**src/rtl/mem_arbiter.sv**
```systemverilog
// Two-port memory arbiter: IF and MEM stage requests share one memory port.
// Data wins by default; a bounded starvation counter lets instruction in.
module mem_arbiter #(
  parameter int STARVE_LIMIT = 4
) (
  input  logic        clk,
  input  logic        reset_n,
  input  logic        i_read,
  input  logic        i_write,
  input  logic [15:0] i_address,
  input  logic [15:0] i_wdata,
  input  logic [1:0]  i_byte_en,
  output logic [15:0] i_rdata,
  output logic        i_resp,
  input  logic        d_read,
  input  logic        d_write,
  input  logic [15:0] d_address,
  input  logic [15:0] d_wdata,
  input  logic [1:0]  d_byte_en,
  output logic [15:0] d_rdata,
  output logic        d_resp,
  output logic        m_read,
  output logic        m_write,
  output logic [15:0] m_address,
  output logic [15:0] m_wdata,
  output logic [1:0]  m_byte_en,
  input  logic [15:0] m_rdata,
  input  logic        m_resp,
  output logic        busy
);

  typedef enum logic [1:0] {
    IDLE,
    SERVE_I,
    SERVE_D,
    RESP
  } state_e;

  localparam logic [2:0] LIMIT = 3'(STARVE_LIMIT);

  state_e      state_q, state_d;
  logic        gnt_d_q, gnt_d_d;
  logic        op_wr_q, op_wr_d;
  logic [15:0] addr_q, addr_d;
  logic [15:0] wdata_q, wdata_d;
  logic [1:0]  be_q, be_d;
  logic [2:0]  starve_q, starve_d;
  logic [15:0] i_rdata_q, i_rdata_d;
  logic [15:0] d_rdata_q, d_rdata_d;

  logic i_pend, d_pend, i_win, d_win;

  assign i_pend = i_read | i_write;
  assign d_pend = d_read | d_write;
  assign i_win  = i_pend & (~d_pend | (starve_q == LIMIT));
  assign d_win  = d_pend & ~i_win;

  always_ff @(posedge clk or negedge reset_n) begin
    if (!reset_n) begin
      state_q   <= IDLE;
      gnt_d_q   <= 1'b0;
      op_wr_q   <= 1'b0;
      addr_q    <= '0;
      wdata_q   <= '0;
      be_q      <= '0;
      starve_q  <= '0;
      i_rdata_q <= '0;
      d_rdata_q <= '0;
    end else begin
      state_q   <= state_d;
      gnt_d_q   <= gnt_d_d;
      op_wr_q   <= op_wr_d;
      addr_q    <= addr_d;
      wdata_q   <= wdata_d;
      be_q      <= be_d;
      starve_q  <= starve_d;
      i_rdata_q <= i_rdata_d;
      d_rdata_q <= d_rdata_d;
    end
  end

  always_comb begin
    state_d   = state_q;
    gnt_d_d   = gnt_d_q;
    op_wr_d   = op_wr_q;
    addr_d    = addr_q;
    wdata_d   = wdata_q;
    be_d      = be_q;
    starve_d  = starve_q;
    i_rdata_d = i_rdata_q;
    d_rdata_d = d_rdata_q;
    unique case (state_q)
      IDLE: begin
        if (d_win) begin
          state_d = SERVE_D;
          gnt_d_d = 1'b1;
          op_wr_d = d_write;
          addr_d  = d_address;
          wdata_d = d_wdata;
          be_d    = d_byte_en;
          // Only count grants that actually make the IF port wait.
          if (!i_pend)
            starve_d = '0;
          else if (starve_q != LIMIT)
            starve_d = starve_q + 3'd1;
        end else if (i_win) begin
          state_d  = SERVE_I;
          gnt_d_d  = 1'b0;
          op_wr_d  = i_write;
          addr_d   = i_address;
          wdata_d  = i_wdata;
          be_d     = i_byte_en;
          starve_d = '0;
        end
      end
      SERVE_I: begin
        if (m_resp) begin
          state_d   = RESP;
          i_rdata_d = m_rdata;
        end
      end
      SERVE_D: begin
        if (m_resp) begin
          state_d   = RESP;
          d_rdata_d = m_rdata;
        end
      end
      RESP: state_d = IDLE;
      default: state_d = IDLE;
    endcase
  end

  always_comb begin
    m_read    = 1'b0;
    m_write   = 1'b0;
    i_resp    = 1'b0;
    d_resp    = 1'b0;
    busy      = (state_q != IDLE);
    m_address = addr_q;
    m_wdata   = wdata_q;
    m_byte_en = be_q;
    i_rdata   = i_rdata_q;
    d_rdata   = d_rdata_q;
    unique case (state_q)
      SERVE_I, SERVE_D: begin
        m_read  = ~op_wr_q;
        m_write = op_wr_q;
      end
      RESP: begin
        i_resp = ~gnt_d_q;
        d_resp = gnt_d_q;
      end
      default: ;
    endcase
  end

endmodule

```
**config.mk**
```make
export PLATFORM = asap7
export DESIGN_NAME = mem_arbiter
export DESIGN_NICKNAME = d
export VERILOG_FILES = /design/src/rtl/mem_arbiter.sv
export SDC_FILE = /design/constraint.sdc
export NUM_CORES = 1
export LEC_CHECK = 0
export ABC_AREA = 1
export BUFFER_PORTS_ARGS = -buffer_cell BUFx2_ASAP7_75t_R
export CAP_MARGIN = 20
export CORE_ASPECT_RATIO = 0.5
export CORE_UTILIZATION = 25
export CORNER = TC
export CTS_CLUSTER_DIAMETER = 25
export CTS_CLUSTER_SIZE = 30
export DETAILED_ROUTE_END_ITERATION = 12
export GPL_TIMING_DRIVEN = 0
export PLACE_DENSITY_LB_ADDON = 0.3
export SLEW_MARGIN = 20
export SYNTH_ARGS = -nofsm -noshare
export SYNTH_HDL_FRONTEND = slang
export SYNTH_SLANG_ARGS = --single-unit
```
**constraint.sdc**
```tcl
# times in ps, capacitances in fF
create_clock -name clk -period 440 [get_ports clk]
set_clock_uncertainty 20 [all_clocks]
set_input_delay 22 -clock clk [delete_from_list [all_inputs] [get_ports clk]]
set_output_delay 22 -clock clk [all_outputs]
set_load 1 [all_outputs]
```
**asap7_excerpts/config.mk**
```make
# Excerpt of asap7/config.mk
# The design's config.mk overrides what is set with ?=.
export DONT_USE_CELLS          = *x1p*_ASAP7* *xp*_ASAP7*
export DONT_USE_CELLS          += SDF* ICG*
export IO_PLACER_H             ?= M4
export IO_PLACER_V             ?= M5
export MIN_ROUTING_LAYER       ?= M2
export MIN_CLK_ROUTING_LAYER   ?= M4
export MAX_ROUTING_LAYER       ?= M7
```
**asap7_excerpts/tech.lef**
```lef
# Excerpt of asap7/lef/asap7_tech_1x_201209.lef
LAYER M1
  TYPE ROUTING ;
  DIRECTION VERTICAL ;
  PITCH 0.036 ;
  WIDTH 0.018 ;
END M1
LAYER M2
  TYPE ROUTING ;
  DIRECTION HORIZONTAL ;
  WIDTH 0.018 ;
  PITCH 0.045 0.036 ;
END M2
LAYER M3
  TYPE ROUTING ;
  DIRECTION VERTICAL ;
  PITCH 0.036 ;
  WIDTH 0.018 ;
END M3
LAYER M4
  TYPE ROUTING ;
  DIRECTION HORIZONTAL ;
  PITCH 0.048 ;
  WIDTH 0.024 ;
END M4
LAYER M5
  TYPE ROUTING ;
  DIRECTION VERTICAL ;
  PITCH 0.048 ;
  WIDTH 0.024 ;
END M5
LAYER M6
  TYPE ROUTING ;
  DIRECTION HORIZONTAL ;
  PITCH 0.064 ;
  WIDTH 0.032 ;
END M6
LAYER M7
  TYPE ROUTING ;
  DIRECTION VERTICAL ;
  PITCH 0.064 ;
  WIDTH 0.032 ;
  TYPE ROUTING ;
  DIRECTION VERTICAL ;
END M7
# Excerpt of asap7/lef/asap7sc7p5t_28_R_1x_220121a.lef
SITE asap7sc7p5t
  CLASS CORE ;
  SIZE 0.054 BY 0.270 ;
END asap7sc7p5t
```
**asap7_excerpts/setRC.tcl**
```tcl
# Excerpt of asap7/setRC.tcl
# kohm/um and fF/um, for estimates until the routed wires are extracted.
set_layer_rc -layer M2 -resistance 4.62311E-02 -capacitance 1.84542E-01
set_layer_rc -layer M3 -resistance 3.63251E-02 -capacitance 1.53955E-01
set_layer_rc -layer M4 -resistance 2.03083E-02 -capacitance 1.89434E-01
set_layer_rc -layer M5 -resistance 1.93005E-02 -capacitance 1.71593E-01
set_layer_rc -layer M6 -resistance 1.18619E-02 -capacitance 1.76146E-01
set_layer_rc -layer M7 -resistance 1.25311E-02 -capacitance 1.47030E-01
set_wire_rc -signal -resistance 3.23151E-02 -capacitance 1.73323E-01
set_wire_rc -clock -resistance 5.13971E-02 -capacitance 1.44549E-01
```
**asap7_excerpts/cells.lib**
```liberty
/* Parts of the Liberty data used for synthesis and timing (excerpt, values as in the source).
   Cells: for some kinds of gate, the type with the most instances after synthesis of run 1. It also
   covers part of the worst setup path after layout of run 1. Delay tables are given for some arcs
   of that path. The other tables are samples, cut to their first index points. All files have the
   units and conditions of the first. Other cells, attributes and tables are omitted. */
/* asap7/lib/NLDM/asap7sc7p5t_INVBUF_RVT_TT_nldm_220122.lib.gz */
library (asap7sc7p5t_INVBUF_RVT_TT_nldm_211120) {
  delay_model : table_lookup;
  capacitive_load_unit (1,ff);
  leakage_power_unit : "1pW";
  time_unit : "1ps";
  voltage_unit : "1V";
  input_threshold_pct_fall : 50;
  input_threshold_pct_rise : 50;
  nom_temperature : 25;
  nom_voltage : 0.7;
  output_threshold_pct_fall : 50;
  output_threshold_pct_rise : 50;
  slew_lower_threshold_pct_fall : 10;
  slew_lower_threshold_pct_rise : 10;
  slew_upper_threshold_pct_fall : 90;
  slew_upper_threshold_pct_rise : 90;
  operating_conditions (PVT_0P7V_25C) {
    process : 1;
    temperature : 25;
    voltage : 0.7;
  }
  cell (INVx1_ASAP7_75t_R) {
    area : 0.04374;
    leakage_power () {
      value : 51.1588;
    }
    pin (Y) {
      direction : output;
      function : "!A";
      max_capacitance : 46.08;
    }
    pin (A) {
      direction : input;
      capacitance : 0.619928;
    }
  }
}
/* asap7/lib/NLDM/asap7sc7p5t_OA_RVT_TT_nldm_211120.lib.gz */
library (asap7sc7p5t_OA_RVT_TT_nldm_211120) {
  lu_table_template (delay_template_7x7_x1) {
    variable_1 : input_net_transition;
    variable_2 : total_output_net_capacitance;
  }
  cell (OAI21x1_ASAP7_75t_R) {
    area : 0.11664;
    pin (Y) {
      direction : output;
      function : "(!A1 * !A2) + (!B)";
      max_capacitance : 46.08;
      timing () {
        related_pin : "A1";
        timing_sense : negative_unate;
        timing_type : combinational;
        cell_rise (delay_template_7x7_x1) {
          index_1 ("5, 10, 20, 40, 80, 160, 320");
          index_2 ("0.72, 1.44, 2.88, 5.76, 11.52, 23.04, 46.08");
          values ( \
            "10.3316, 13.1814, 18.8372, 30.0249, 52.3277, 96.8692, 185.869", \
            "11.8486, 14.727, 20.4185, 31.5702, 53.9106, 98.4307, 187.404", \
            "14.9952, 18.023, 23.7343, 34.8714, 57.1136, 101.681, 190.586", \
            "19.4931, 23.4895, 30.292, 41.7025, 63.7443, 108.134, 197.146", \
            "25.6414, 30.8957, 39.9554, 54.438, 77.4349, 121.961, 210.727", \
            "34.0132, 41.0289, 53.0984, 72.1754, 102.44, 149.52, 238.686", \
            "46.4748, 55.475, 71.1027, 96.6761, 136.315, 198.535, 293.891" \
          );
        }
      }
    }
    pin (A1) {
      direction : input;
      capacitance : 1.1124;
    }
    pin (A2) {
      direction : input;
      capacitance : 0.952497;
    }
    pin (B) {
      direction : input;
      capacitance : 1.25069;
    }
  }
}
/* asap7/lib/NLDM/asap7sc7p5t_SEQ_RVT_TT_nldm_220123.lib */
library (asap7sc7p5t_SEQ_RVT_TT_nldm_220123) {
  power_lut_template (passive_power_template_7x1) {
    variable_1 : input_transition_time;
  }
  cell (DFFASRHQNx1_ASAP7_75t_R) {
    area : 0.37908;
    leakage_power () {
      value : 288.555;
    }
    pin (QN) {
      direction : output;
      function : "IQN";
      max_capacitance : 46.08;
    }
    pin (CLK) {
      direction : input;
      capacitance : 0.462899;
      internal_power () {
        when : "(!D * !RESETN * !SETN * !QN)";
        rise_power (passive_power_template_7x1) {
          index_1 ("5, 10");
          values ( \
            "0.267014, 0.264108" \
          );
        }
      }
    }
    pin (D) {
      direction : input;
      capacitance : 0.561679;
    }
    pin (RESETN) {
      direction : input;
      capacitance : 0.73979;
    }
    pin (SETN) {
      direction : input;
      capacitance : 1.07945;
    }
    ff (IQN,IQNN) {
      clear : "!SETN";
      clocked_on : "CLK";
      next_state : "!D";
      preset : "!RESETN";
    }
  }
}
/* asap7/lib/NLDM/asap7sc7p5t_SIMPLE_RVT_TT_nldm_211120.lib.gz */
library (asap7sc7p5t_SIMPLE_RVT_TT_nldm_211120) {
  lu_table_template (delay_template_7x7_x1) {
    variable_1 : input_net_transition;
    variable_2 : total_output_net_capacitance;
  }
  power_lut_template (power_template_7x7_x1) {
    variable_1 : input_transition_time;
    variable_2 : total_output_net_capacitance;
  }
  cell (AND2x2_ASAP7_75t_R) {
    area : 0.08748;
    pin (Y) {
      direction : output;
      function : "(A * B)";
      max_capacitance : 92.16;
      timing () {
        related_pin : "A";
        timing_sense : positive_unate;
        timing_type : combinational;
        cell_rise (delay_template_7x7_x1) {
          index_1 ("5, 10, 20, 40, 80, 160, 320");
          index_2 ("1.44, 2.88, 5.76, 11.52, 23.04, 46.08, 92.16");
          values ( \
            "19.6216, 23.2398, 29.5261, 41.2692, 64.2117, 109.877, 201.055", \
            "20.8447, 24.452, 30.7625, 42.4974, 65.4453, 111.108, 202.296", \
            "23.1758, 26.7769, 33.0713, 44.8158, 67.7661, 113.436, 204.627", \
            "27.0086, 30.6699, 37.0588, 48.8393, 71.7961, 117.465, 208.665", \
            "32.5151, 36.3332, 42.7729, 54.6231, 77.6868, 123.309, 214.527", \
            "39.8193, 43.8073, 50.371, 62.3047, 85.3801, 131.204, 222.435", \
            "48.5292, 52.9211, 59.8554, 71.9447, 95.0165, 140.764, 232.079" \
          );
        }
      }
    }
    pin (A) {
      direction : input;
      capacitance : 0.483326;
    }
    pin (B) {
      direction : input;
      capacitance : 0.526322;
    }
  }
  cell (NOR2x1_ASAP7_75t_R) {
    area : 0.08748;
    leakage_power () {
      value : 82.0628;
    }
    pin (Y) {
      direction : output;
      function : "(!A * !B)";
      max_capacitance : 46.08;
      internal_power () {
        related_pin : "B";
        rise_power (power_template_7x7_x1) {
          index_1 ("5, 10, 20");
          index_2 ("0.72, 1.44, 2.88");
          values ( \
            "0.228081, 0.232551, 0.235763", \
            "0.22085, 0.227728, 0.229636", \
            "0.215885, 0.21955, 0.223622" \
          );
        }
      }
    }
    pin (A) {
      direction : input;
      capacitance : 1.00136;
    }
    pin (B) {
      direction : input;
      capacitance : 1.01718;
    }
  }
}
```
# Cells and area after synthesis of run 1, for the excerpt's cell types
[synth_cell_usage]
columns = ["cell", "count", "total_area_um2"]
rows = [
  ["NOR2x1", 77, 6.736],
  ["DFFASRHQNx1", 73, 27.673],
  ["INVx1", 73, 3.193],
  ["OAI21x1", 72, 8.398],
  ["AND2x2", 5, 0.437],
  ["types not in the excerpt (14)", 114, 10.731],
  ["all cells", 414, 57.168],
]

# Slew, load and delay along the final worst setup path of run 1
# Loads are pin plus wire capacitance. Wire resistance can move a delay away from a plain table lookup.
[layout_launch]
path_type = "flip-flop to flip-flop"
launch_clock_arrival_ps = 54.6
[layout_arcs]
columns = ["cell", "arc", "edges", "wire_delay_in_ps", "in_slew_ps", "fanout", "load_fF", "cell_delay_ps", "out_arrival_ps"]
rows = [
  ["DFFASRHQNx1", "CLK -> QN", "rise -> rise", 0.0, 15.9, 5, 4.49, 76.3, 130.9],
  ["AND2x2", "A -> Y", "rise -> rise", 0.5, 55.0, 2, 2.24, 31.1, 162.5],
  ["NAND2x1", "B -> Y", "rise -> fall", 0.2, 16.2, 1, 1.05, 10.6, 173.3],
  ["OAI21x1", "A2 -> Y", "fall -> rise", 0.1, 12.0, 9, 11.93, 55.1, 228.5],
  ["BUFx6f", "A -> Y", "rise -> rise", 0.6, 113.8, 10, 12.39, 41.7, 270.8],
  ["NOR2x1", "B -> Y", "rise -> fall", 3.7, 28.6, 1, 0.57, 12.4, 286.9],
  ["BUFx2", "A -> Y", "fall -> fall", 0.0, 11.7, 1, 1.19, 20.2, 307.2],
  ["OAI21x1", "A1 -> Y", "fall -> rise", 0.1, 8.8, 1, 0.81, 11.8, 319.1],
  ["BUFx2", "A -> Y", "rise -> rise", 0.1, 17.1, 1, 0.86, 19.9, 339.1],
]
[layout_path_end]
arrival_time_ps = 339.2
t_required_ps = 458.2
setup_slack_ps = 119.0

==> metrics.cfg, run 1 <==
[worst_setup_path]
cp-endpoint=m_wdata[2]
r2r_cells=8
setup.worst_path.class=reg2reg
critPathRequiredTime_ps=458
arrival_ps=339
r2r-end=m_wdata[2]
critPathMaxFanout=10
r2r_start=starve_q[0]
startpoint=starve_q[0]
critPathCaptureType=flop
worstSetupStartpointType=flop
rrSetupSlack_ps=119

[route]
wl_per_cell_um=1.57
vias_per_cell=5.44
ant_nets=0
wl_m3_um=800
drtIter0Drc=84
route.m4.wl_um=86
drc=0
first_pass_iters=4
wl_m2_um=553
num_vias=5341
wl_um=1540

[yosys]
synthArstFlopShare_pct=100
synth.top_cell.area_share_pct=48.4
ys_types=19
yosys-top-cells-area=DFFASRHQNx1 (48%), OAI21x1 (15%), NOR2x1 (12%), NAND2x1 (5.7%), INVx1 (5.6%)
synth_top_cell_by_area=DFFASRHQNx1
ys.flop_type=DFFASRHQNx1
ys_seq_elements=73
synthCells=414
netlist_area_um2=57.2
synth.avg_cell_area_um2=0.138
ys.warnings.count=1
synth-seq-area-share_pct=48.4

[power_and_ir_drop]
vdd_drop_max_mv=5.20
powerDensity_nw_per_um2=13800
power.leakage_nw=66.1

[grt]
grt_pass1_vias=5172
grt_first_pass_wirelength_um=2380
grt_max_degree=33
grt_usage_pct=6.37
overflow=0

[run]
drv_cap=0

[timing]
tns_ps=0
fin_crit_ps=321
hold_viol_final=0
rsz0062_at_grt=false
slew_headroom_pct=64.4
setup_viol_count_final=0
post-route-period-util_pct=73.0
worst-slew-pin-transition_ps=114
drv_slew=0
setup_ws_ps=119
max_freq_mhz=3120

[layout]
drive_gt1_share_pct=49.7
fin_nets=990
n_antenna_cell=0
multi_input_area_um2=23.9
area_growth_pct=65.6
fillers=1121
regArea_um2=27.7

[floorplanning]
io_pins=162
die_h_um=12.7
die_w_um=23.4
fp.coreArea_um2=225
start_util_pct=25.5
die-area_um2=297
num_rows=39

[cts]
cts.sinks=73
htreeDepth=3
numCtsBuffers=9
clk_pin_slew_worst_paths_ps=17
postCtsHoldBufs=151
cts_root_buf=BUFx8
clk_latency_ps=56
clockBufferDepth=2
cts_tree=built
ctsResizeCount=0
cts_setup_buffers=0

[placement]
port_buffers=161
hpwl_um=1090
dp_slack_ps=147
gp_congestion=0.532

[outcome]
status=completed

[min_path]
hp-class=in2async

[logic make-up (layout without fill, tap and decap cells)]
kind of cell / count (synthesis) / count (layout) / share of synthesized area, %
compound gates: 114 / 114 / 21.5
simple gates: 129 / 129 / 20.1
buf+inv: 96 / 514 / 9.67
flops: 73 / 73 / 48.4
xor+xnor: 1 / 1 / 0.281
other cells: 1 / 73 / 0.0765
[registers in the layout (all words and copies together), names as in the netlist]
name,count
i_rdata,16
op_wr_q,1
d_rdata,16
m_address,16
m_byte_en,2
m_wdata,16
gnt_d_q,1
state_q,2
starve_q,3
[area by class of cell]
| cell class | count | area share (%) |
|---|---|---|
| Timing Repair Buffer | 402 | 31.5 |
| Inverter | 74 | 3.43 |
| Clock inverter | 6 | 0.539 |
| Tie cell | 73 | 3.37 |
| Buffer | 22 | 2.40 |
| Clock buffer | 10 | 1.85 |
| Multi-Input combinational cell | 244 | 25.3 |
| Tap cell | 78 | 2.40 |
| Sequential cell | 73 | 29.2 |
[critical path, cell delays in order, from the launching register on]
cell	delay (ps)
DFFASRHQNx1	76
AND2x2	31
NAND2x1	11
OAI21x1	55
BUFx6f	42
NOR2x1	12
BUFx2	20
OAI21x1	12
BUFx2	20
[routing by layer]
metal / track usage (%) / part of all wire (%)
M2: 12.0 / 36
M3: 13.2 / 52
M4: 2.62 / 5.6
M5: 3.39 / 6.7
M6: 0 / 0
M7: 0 / 0
[synthesized netlist by cell type (all sizes together), types with 2 or more instances]
cell / count
NAND2: 38
BUF: 22
OR3: 2
AO21: 35
AND2: 5
OAI21: 72
AND3: 4
INV: 74
AOI21: 7
NOR2: 77
DFFASRHQN: 73
NAND3: 2
[cell usage in the layout (no fill, tap or decap)]
| cell type | synthesis | layout |
|---|---|---|
| BUFx2 | 8 | 407 |
| NOR2x1 | 77 | 77 |
| INVx1 | 73 | 73 |
| DFFASRHQNx1 | 73 | 73 |
| TIEHIx1 | 1 | 73 |
| OAI21x1 | 72 | 72 |
| NAND2x1 | 37 | 37 |
| AO21x1 | 35 | 35 |
| BUFx8 | 0 | 10 |
| BUFx6f | 8 | 8 |
| BUFx3 | 6 | 7 |
| AOI21x1 | 7 | 7 |
| AND2x2 | 5 | 5 |
| AND3x1 | 4 | 4 |
| INVx3 | 0 | 3 |
| OR3x1 | 2 | 2 |
| NAND3x1 | 2 | 2 |
| INVx5 | 0 | 2 |
| BUFx16f | 0 | 2 |
| NAND2x2 | 1 | 1 |
| XOR2x2 | 1 | 1 |
| INVx2 | 1 | 1 |
| OR2x2 | 1 | 1 |
| INVx4 | 0 | 1 |
[worst min path at each step]
stage | slack (ps) | to | startpoint | depth (start not counted)
6_report | 2 | i_rdata[14] | reset_n | 5
5_1_grt | -0.6 | m_wdata[5] | i_wdata[5] | 5
4_1_cts | -34 | m_wdata[11] | d_wdata[11] | 3
3_5_place_dp | 9 | i_rdata[13] | reset_n | 1
3_3_place_gp | 28 | m_wdata[14] | d_wdata[14] | 3
2_1_floorplan | -19 | d_rdata[0] | reset_n | 0
[where the power goes]
group | switching (W) | internal, W | total (W) | leakage [nW]
Sequential | 0.0000567 | 0.000340 | 0.000397 | 12.6
Combinational | 0.000369 | 0.000376 | 0.000745 | 50.6
Clock | 0.0000799 | 0.0000835 | 0.000163 | 2.98
[stage by stage]
stage / total power, W / util, % / hold WS (ps) / cell area [um^2] / std cells
6_report: 0.00131 / 42.1 / 2.28 / 94.7 / 982
5_1_grt: 0.00137 / 42.1 / -0.567 / 94.7 / 982
4_1_cts: 0.00128 / 39.3 / -34.1 / 88.3 / 894
3_5_place_dp: 0.00102 / 33.4 / 9.43 / 75.0 / 727
3_3_place_gp: 0.00102 / 33.1 / 27.6 / 74.3 / 725
2_1_floorplan: 0.000837 / - / -19.2 / 60.3 / 486
(Power assumes the default switching activity.)
==> inputs of run 2 (changes only) <==
==> constraint.sdc (replaced) <==
# times in ps, capacitances in fF
create_clock -name clk -period 268 [get_ports clk]
set_clock_uncertainty 20 [all_clocks]
set_input_delay 13.4 -clock clk [delete_from_list [all_inputs] [get_ports clk]]
set_output_delay 13.4 -clock clk [all_outputs]
set_load 1 [all_outputs]
==> run 2 against run 1 <==
Compared with the run above: first-iteration DRC count shrank 6.0%; die area unchanged; core utilization increased by 2.0 points; worst setup slack lost 120 ps; sequential share of layout area decreased by 1.3 points; register-to-register slack got worse by 110 ps.
==> metrics.cfg, run 2 (synthesized netlist as in run 1, its figures left out) <==
[route]
drtIter0Drc=79  ; -6.0%
ant_nets=0  ; unchanged
drc=0  ; unchanged
vias_per_cell=5.47  ; +0.55%
wl_um=1670  ; +8.5%
wl_per_cell_um=1.63  ; +3.8%
num_vias=5611  ; +5.1%
first_pass_iters=3  ; -1

[cts]
clk_latency_ps=55  ; about the same
htreeDepth=3  ; unchanged
cts_root_buf=BUFx8
numCtsBuffers=9  ; unchanged
clockBufferDepth=2  ; unchanged
clk_pin_slew_worst_paths_ps=16  ; about the same
cts.sinks=73  ; unchanged
cts_tree=built

[timing]
drv_slew=0  ; unchanged
post-route-period-util_pct=99.2
fin_crit_ps=266
setup_viol_count_final=0  ; unchanged
max_freq_mhz=3760
worst-slew-pin-transition_ps=104  ; -10.2 ps
slew_headroom_pct=67.6  ; +3.2 points
hold_viol_final=0  ; unchanged
rsz0062_at_grt=true
worst_hold_slack_ps=4.36  ; +2.08 ps

[layout]
fillers=1064  ; -5.1%
multi_input_area_um2=24.1  ; +0.55%
drive_gt1_share_pct=52.3  ; +2.7 points
n_antenna_cell=0  ; unchanged
area_growth_pct=73.6
fin_util_pct=44.2  ; +2.0 points
regArea_um2=27.7  ; unchanged
fin_nets=1034  ; +4.4%
final_cell_mix=BUFx2 (430), NOR2x1 (77), DFFASRHQNx1 (73), TIEHIx1 (73)
mostFrequentLayoutCell=BUFx2

[grt]
grt_max_degree=33  ; unchanged
grt_pass1_vias=5283  ; +2.1%
overflow=0  ; unchanged
grt_usage_pct=6.41  ; +0.044 points
grt_first_pass_wirelength_um=2410  ; +0.88%

[power_and_ir_drop]
powerDensity_nw_per_um2=21200  ; +54%
vdd_drop_max_mv=7.99  ; +54%
p_sw_share_pct=39.1  ; +0.37 points
power.leakage_nw=72.0  ; +9.0%
pwr-share-clk_pct=12.8  ; +0.3 points
seq_power_share_pct=30.7  ; +0.3 points
power_switching_w=0.000821  ; +63%
power.share.combinational_pct=56.5  ; -0.6 points
total_power_w=0.00210  ; +61%
internal-power_w=0.00128  ; +60%

[run]
drv_cap=0  ; unchanged

[worst_setup_path]
arrival_ps=232  ; -107 ps
worstSetupStartpointType=flop
critPathCaptureType=primary output
setup.worst_path.class=reg2out
r2r_cells=7  ; -1
critPathRequiredTime_ps=235  ; -224 ps
critPathMaxFanout=3  ; -7

[floorplanning]
io_pins=162  ; unchanged
die-area_um2=297  ; unchanged
die_h_um=12.7  ; unchanged
die_w_um=23.4  ; unchanged
fp.coreArea_um2=225  ; unchanged
start_util_pct=25.5  ; unchanged
num_rows=39  ; unchanged

[placement]
hpwl_um=1090  ; unchanged
port_buffers=161  ; unchanged
gp_congestion=0.532  ; unchanged

[outcome]
status=completed

[min_path]
hp-class=in2reg
holdPathStages=5

-- run 2: per-stage QoR --
step	instances	setup TNS, ps	instance area, um^2	setup WS (ps)
finish	1026	0	99.2	2.24
global route	1026	-12.1	99.2	-6.62
CTS	898	-4.72	89.2	-1.39
detailed placement	727	-672	75.0	-24.7
global placement	725	-627	74.3	-22.0
floorplan	486	0	60.3	4.44
-- run 2: power by group through the flow --
stage | clock (W) | combinational [W] | sequential, W
2_1_floorplan | 0 | 0.000726 | 0.000648
3_3_place_gp | 0 | 0.00101 | 0.000658
3_5_place_dp | 0 | 0.00102 | 0.000658
4_1_cts | 0.000278 | 0.00112 | 0.000648
5_1_grt | 0.000288 | 0.00125 | 0.000656
6_report | 0.000269 | 0.00119 | 0.000646
-- run 2: final cells by class --
type | instances | share of cell area (%)
timing repair buffer | 446 | 33.7
sequential | 73 | 27.9
multi-input combinational | 244 | 24.2
inverter | 74 | 3.32
tie | 73 | 3.22
buffer | 22 | 3.09
tap | 78 | 2.29
clock buffer | 10 | 1.76
clock inverter | 6 | 0.514
-- run 2: critical path: stages, from the launching register on --
cell and delay (ps):
DFFASRHQNx1 75, BUFx3 29, XOR2x2 35, AND2x2 21
BUFx3 17
-- run 2: metal layers --
layer | global-route usage (%) | share of wire, % | wire length (um) | vias up
M2 | 12.1 | 35 | 582 | 2928
M6 | 0 | 0 | 0 | 0
M1 | - | - | - | 2255
M3 | 13.4 | 53 | 887 | 283
M4 | 2.64 | 5.5 | 92 | 145
M5 | 3.21 | 6.7 | 112 | 0
M7 | 0 | 0 | 0 | -
-- run 2: what timing repair did --
action,4_1_cts,5_1_grt
resized for setup,11,23
setup buffers,5,5
cloned,0,1
setup endpoints to repair,57,45
hold buffers,150,122
pin swaps,2,2
endpoints found under the hold margin,120,35
-- run 2: worst paths after layout --
kind | startpoint | endpoint | slack (ps)
max | state_q[1] | m_write | 2
min | i_read | starve_q[2] | 4
max reg2reg | starve_q[0] | m_byte_en[1] | 7
min reg2reg | m_wdata[5] | m_wdata[5] | 51
max in group asynchronous | reset_n | m_address[12] | 103
min in group asynchronous | reset_n | i_rdata[13] | 10
==> inputs of run 3 (changes only) <==
--- a/config.mk
+++ b/config.mk
@@ -15,7 +15,7 @@
 export CTS_CLUSTER_SIZE = 30
 export DETAILED_ROUTE_END_ITERATION = 12
 export GPL_TIMING_DRIVEN = 0
-export PLACE_DENSITY_LB_ADDON = 0.3
+export PLACE_DENSITY_LB_ADDON = 0.2
 export SLEW_MARGIN = 20
 export SYNTH_ARGS = -nofsm -noshare
 export SYNTH_HDL_FRONTEND = slang
==> run 3 against run 2 <==
Compared with the run above: largest power group unchanged; clock power up 13%; sequential share of layout area rose by 0.066 points; count of clock-buffer cells in the layout up 4; fmax is 1.1% higher; die area is the same; worst hold slack got worse by 2.8 ps; cell area down 0.24%; non-clock buffer count decreased by 8; combinational power about the same; sequential cell count is the same; global-route usage grew 0.25 points; critical path depth up 4.
==> metrics.cfg, run 3 (synthesized netlist as in run 1, its figures left out) <==
[layout]
regArea_um2=27.7  ; unchanged
n_antenna_cell=0  ; unchanged
mostFrequentLayoutCell=BUFx2
area_growth_pct=73.2
final_cell_mix=BUFx2 (423), NOR2x1 (77), INVx1 (73), DFFASRHQNx1 (73), TIEHIx1 (73)
fin_nets=1026  ; -0.77%
postLayoutCellArea_um2=99.0  ; -0.24%
multi_input_area_um2=24.0  ; -0.42%
fin_util_pct=44.1  ; -0.10 points
drive_gt1_share_pct=51.8  ; -0.51 points
fillers=1117  ; +5.0%
layout.cells.non_filler=1018  ; -0.78%

[route]
drc=0  ; unchanged
wl_m3_um=850  ; -4.2%
num_vias=5539  ; -1.3%
vias_per_cell=5.44  ; -0.51%
wl_um=1680  ; +0.12%
wl_m2_um=611  ; +5.0%
first_pass_iters=4  ; +1
wl_per_cell_um=1.65  ; +0.91%
ant_nets=0  ; unchanged
drtIter0Drc=46  ; -42%
top_layer=M5
route.m4.wl_um=107  ; +16%

[timing]
drv_slew=0  ; unchanged
worst-slew-pin-transition_ps=92.2  ; -11.5 ps
worst_hold_slack_ps=1.57  ; -2.79 ps
fin_crit_ps=263  ; -2.80 ps
slew_headroom_pct=71.2  ; +3.6 points
post-route-period-util_pct=98.1  ; -1.0 points
setup_viol_count_final=0  ; unchanged
hold_viol_final=0  ; unchanged
max_freq_mhz=3800  ; +1.1%
rsz0062_at_grt=true

[placement]
hpwl_um=1110  ; +2.1%
placedCellCount=728  ; +0.14%
port_buffers=161  ; unchanged
placed_area_um2=75.2  ; +0.27%
gp_congestion=0.526  ; -1.3%

[floorplanning]
start_util_pct=25.5  ; unchanged
io_pins=162  ; unchanged
die_h_um=12.7  ; unchanged
die_w_um=23.4  ; unchanged
num_rows=39  ; unchanged
die-area_um2=297  ; unchanged
fp.coreArea_um2=225  ; unchanged

[grt]
grt_max_degree=21  ; -36%
grt_pass1_vias=5277  ; -0.11%
grt_usage_pct=6.67  ; +0.25 points
overflow=0  ; unchanged
grt_first_pass_wirelength_um=2490  ; +3.4%

[worst_setup_path]
cp_top_family=flip-flops
critPathRequiredTime_ps=285  ; +50 ps
critPathCaptureType=flop
max_stage_delay_ps=80  ; +5 ps
arrival_ps=280  ; +47 ps
crit_top_cell=BUFx6f
worstPathCellList=NAND2x2, AOI21x1, BUFx6f, INVx4, BUFx12f, BUFx6f, NAND2x1, OAI21x1
critPathMaxFanout=8  ; +5
crit_buf_inv=4  ; +2
crit_path_top_delay_cell=DFFASRHQNx1
worstSetupStartpointType=flop
setup.worst_path.class=reg2reg

[cts]
cts_tree=built
cts_root_buf=BUFx8
htreeDepth=3  ; unchanged
numCtsBuffers=9  ; unchanged
clk_pin_slew_worst_paths_ps=16  ; about the same
clk_latency_ps=55  ; about the same
cts.sinks=73  ; unchanged
clockBufferDepth=2  ; unchanged

[power_and_ir_drop]
power.leakage_nw=72.1  ; about the same
powerDensity_nw_per_um2=21300  ; +0.76%
vdd_drop_max_mv=6.77  ; -15%

[outcome]
status=completed

[min_path]
hp-class=in2reg

[run]
drv_cap=0  ; unchanged

==> run 3: worst paths after layout <==
check | end | depth (start not counted) | slack, ps | start
max in group asynchronous | m_wdata[8] | 8 | 92 | reset_n
worst min-delay path | state_q[1] | 5 | 2 | m_resp
worst max-delay path | m_wdata[9] | 8 | 5 | state_q[0]
min in group asynchronous | i_rdata[13] | 5 | 9 | reset_n
worst max register to register | m_wdata[9] | 8 | 5 | state_q[0]
worst min register to register | m_address[13] | 3 | 51 | m_address[13]
==> run 3: cell type report <==
cell class              count  share of cell area (%)
repair buffers            438                    33.4
flip-flops and latches     73                    28.0
multi-input cells         244                    24.2
inverters                  74                    3.31
tie cells                  73                    3.23
plain buffers              22                    2.95
clock buffers              14                    2.43
well taps                  78                    2.30
clock inverters             2                   0.206
==> run 3: power breakdown <==
part | internal [W] | switching, W | total (W)
registers | 0.000558 | 0.0000916 | 0.000649
logic | 0.000570 | 0.000588 | 0.00116
clock network | 0.000178 | 0.000126 | 0.000304
==> run 3: per-layer routing <==
layer | track usage (%) | vias up
M7 | 0 | -
M6 | 0 | 0
M5 | 2.64 | 0
M4 | 3.02 | 141
M3 | 13.6 | 274
M2 | 13.4 | 2885
M1 | - | 2239
==> run 3: stage by stage <==
stage               setup WS, ps  setup TNS (ps)  total power, W
global placement           -22.3            -612         0.00167
floorplan                   4.44               0         0.00137
finish                      5.04               0         0.00211
CTS                        0.138               0         0.00206
detailed placement         -22.7            -683         0.00168
global route               -4.38           -70.4         0.00221
==> run 3: worst reg2reg max path, stage by stage, from the launching register on <==
cell,delay [ps]
DFFASRHQNx1,80
NAND2x2,29
AOI21x1,15
BUFx6f,25
INVx4,11
BUFx12f,21
BUFx6f,23
NAND2x1,12
OAI21x1,8
==> run 3: timing repair <==
action                                  in CTS  in global routing
cloned                                       0                  2
setup buffers                                5                  3
endpoints found under the setup margin      64                 55
hold buffers                               152                112
pin swaps                                    2                  1
endpoints found under the hold margin      105                 35
gates resized for setup                     10                 18
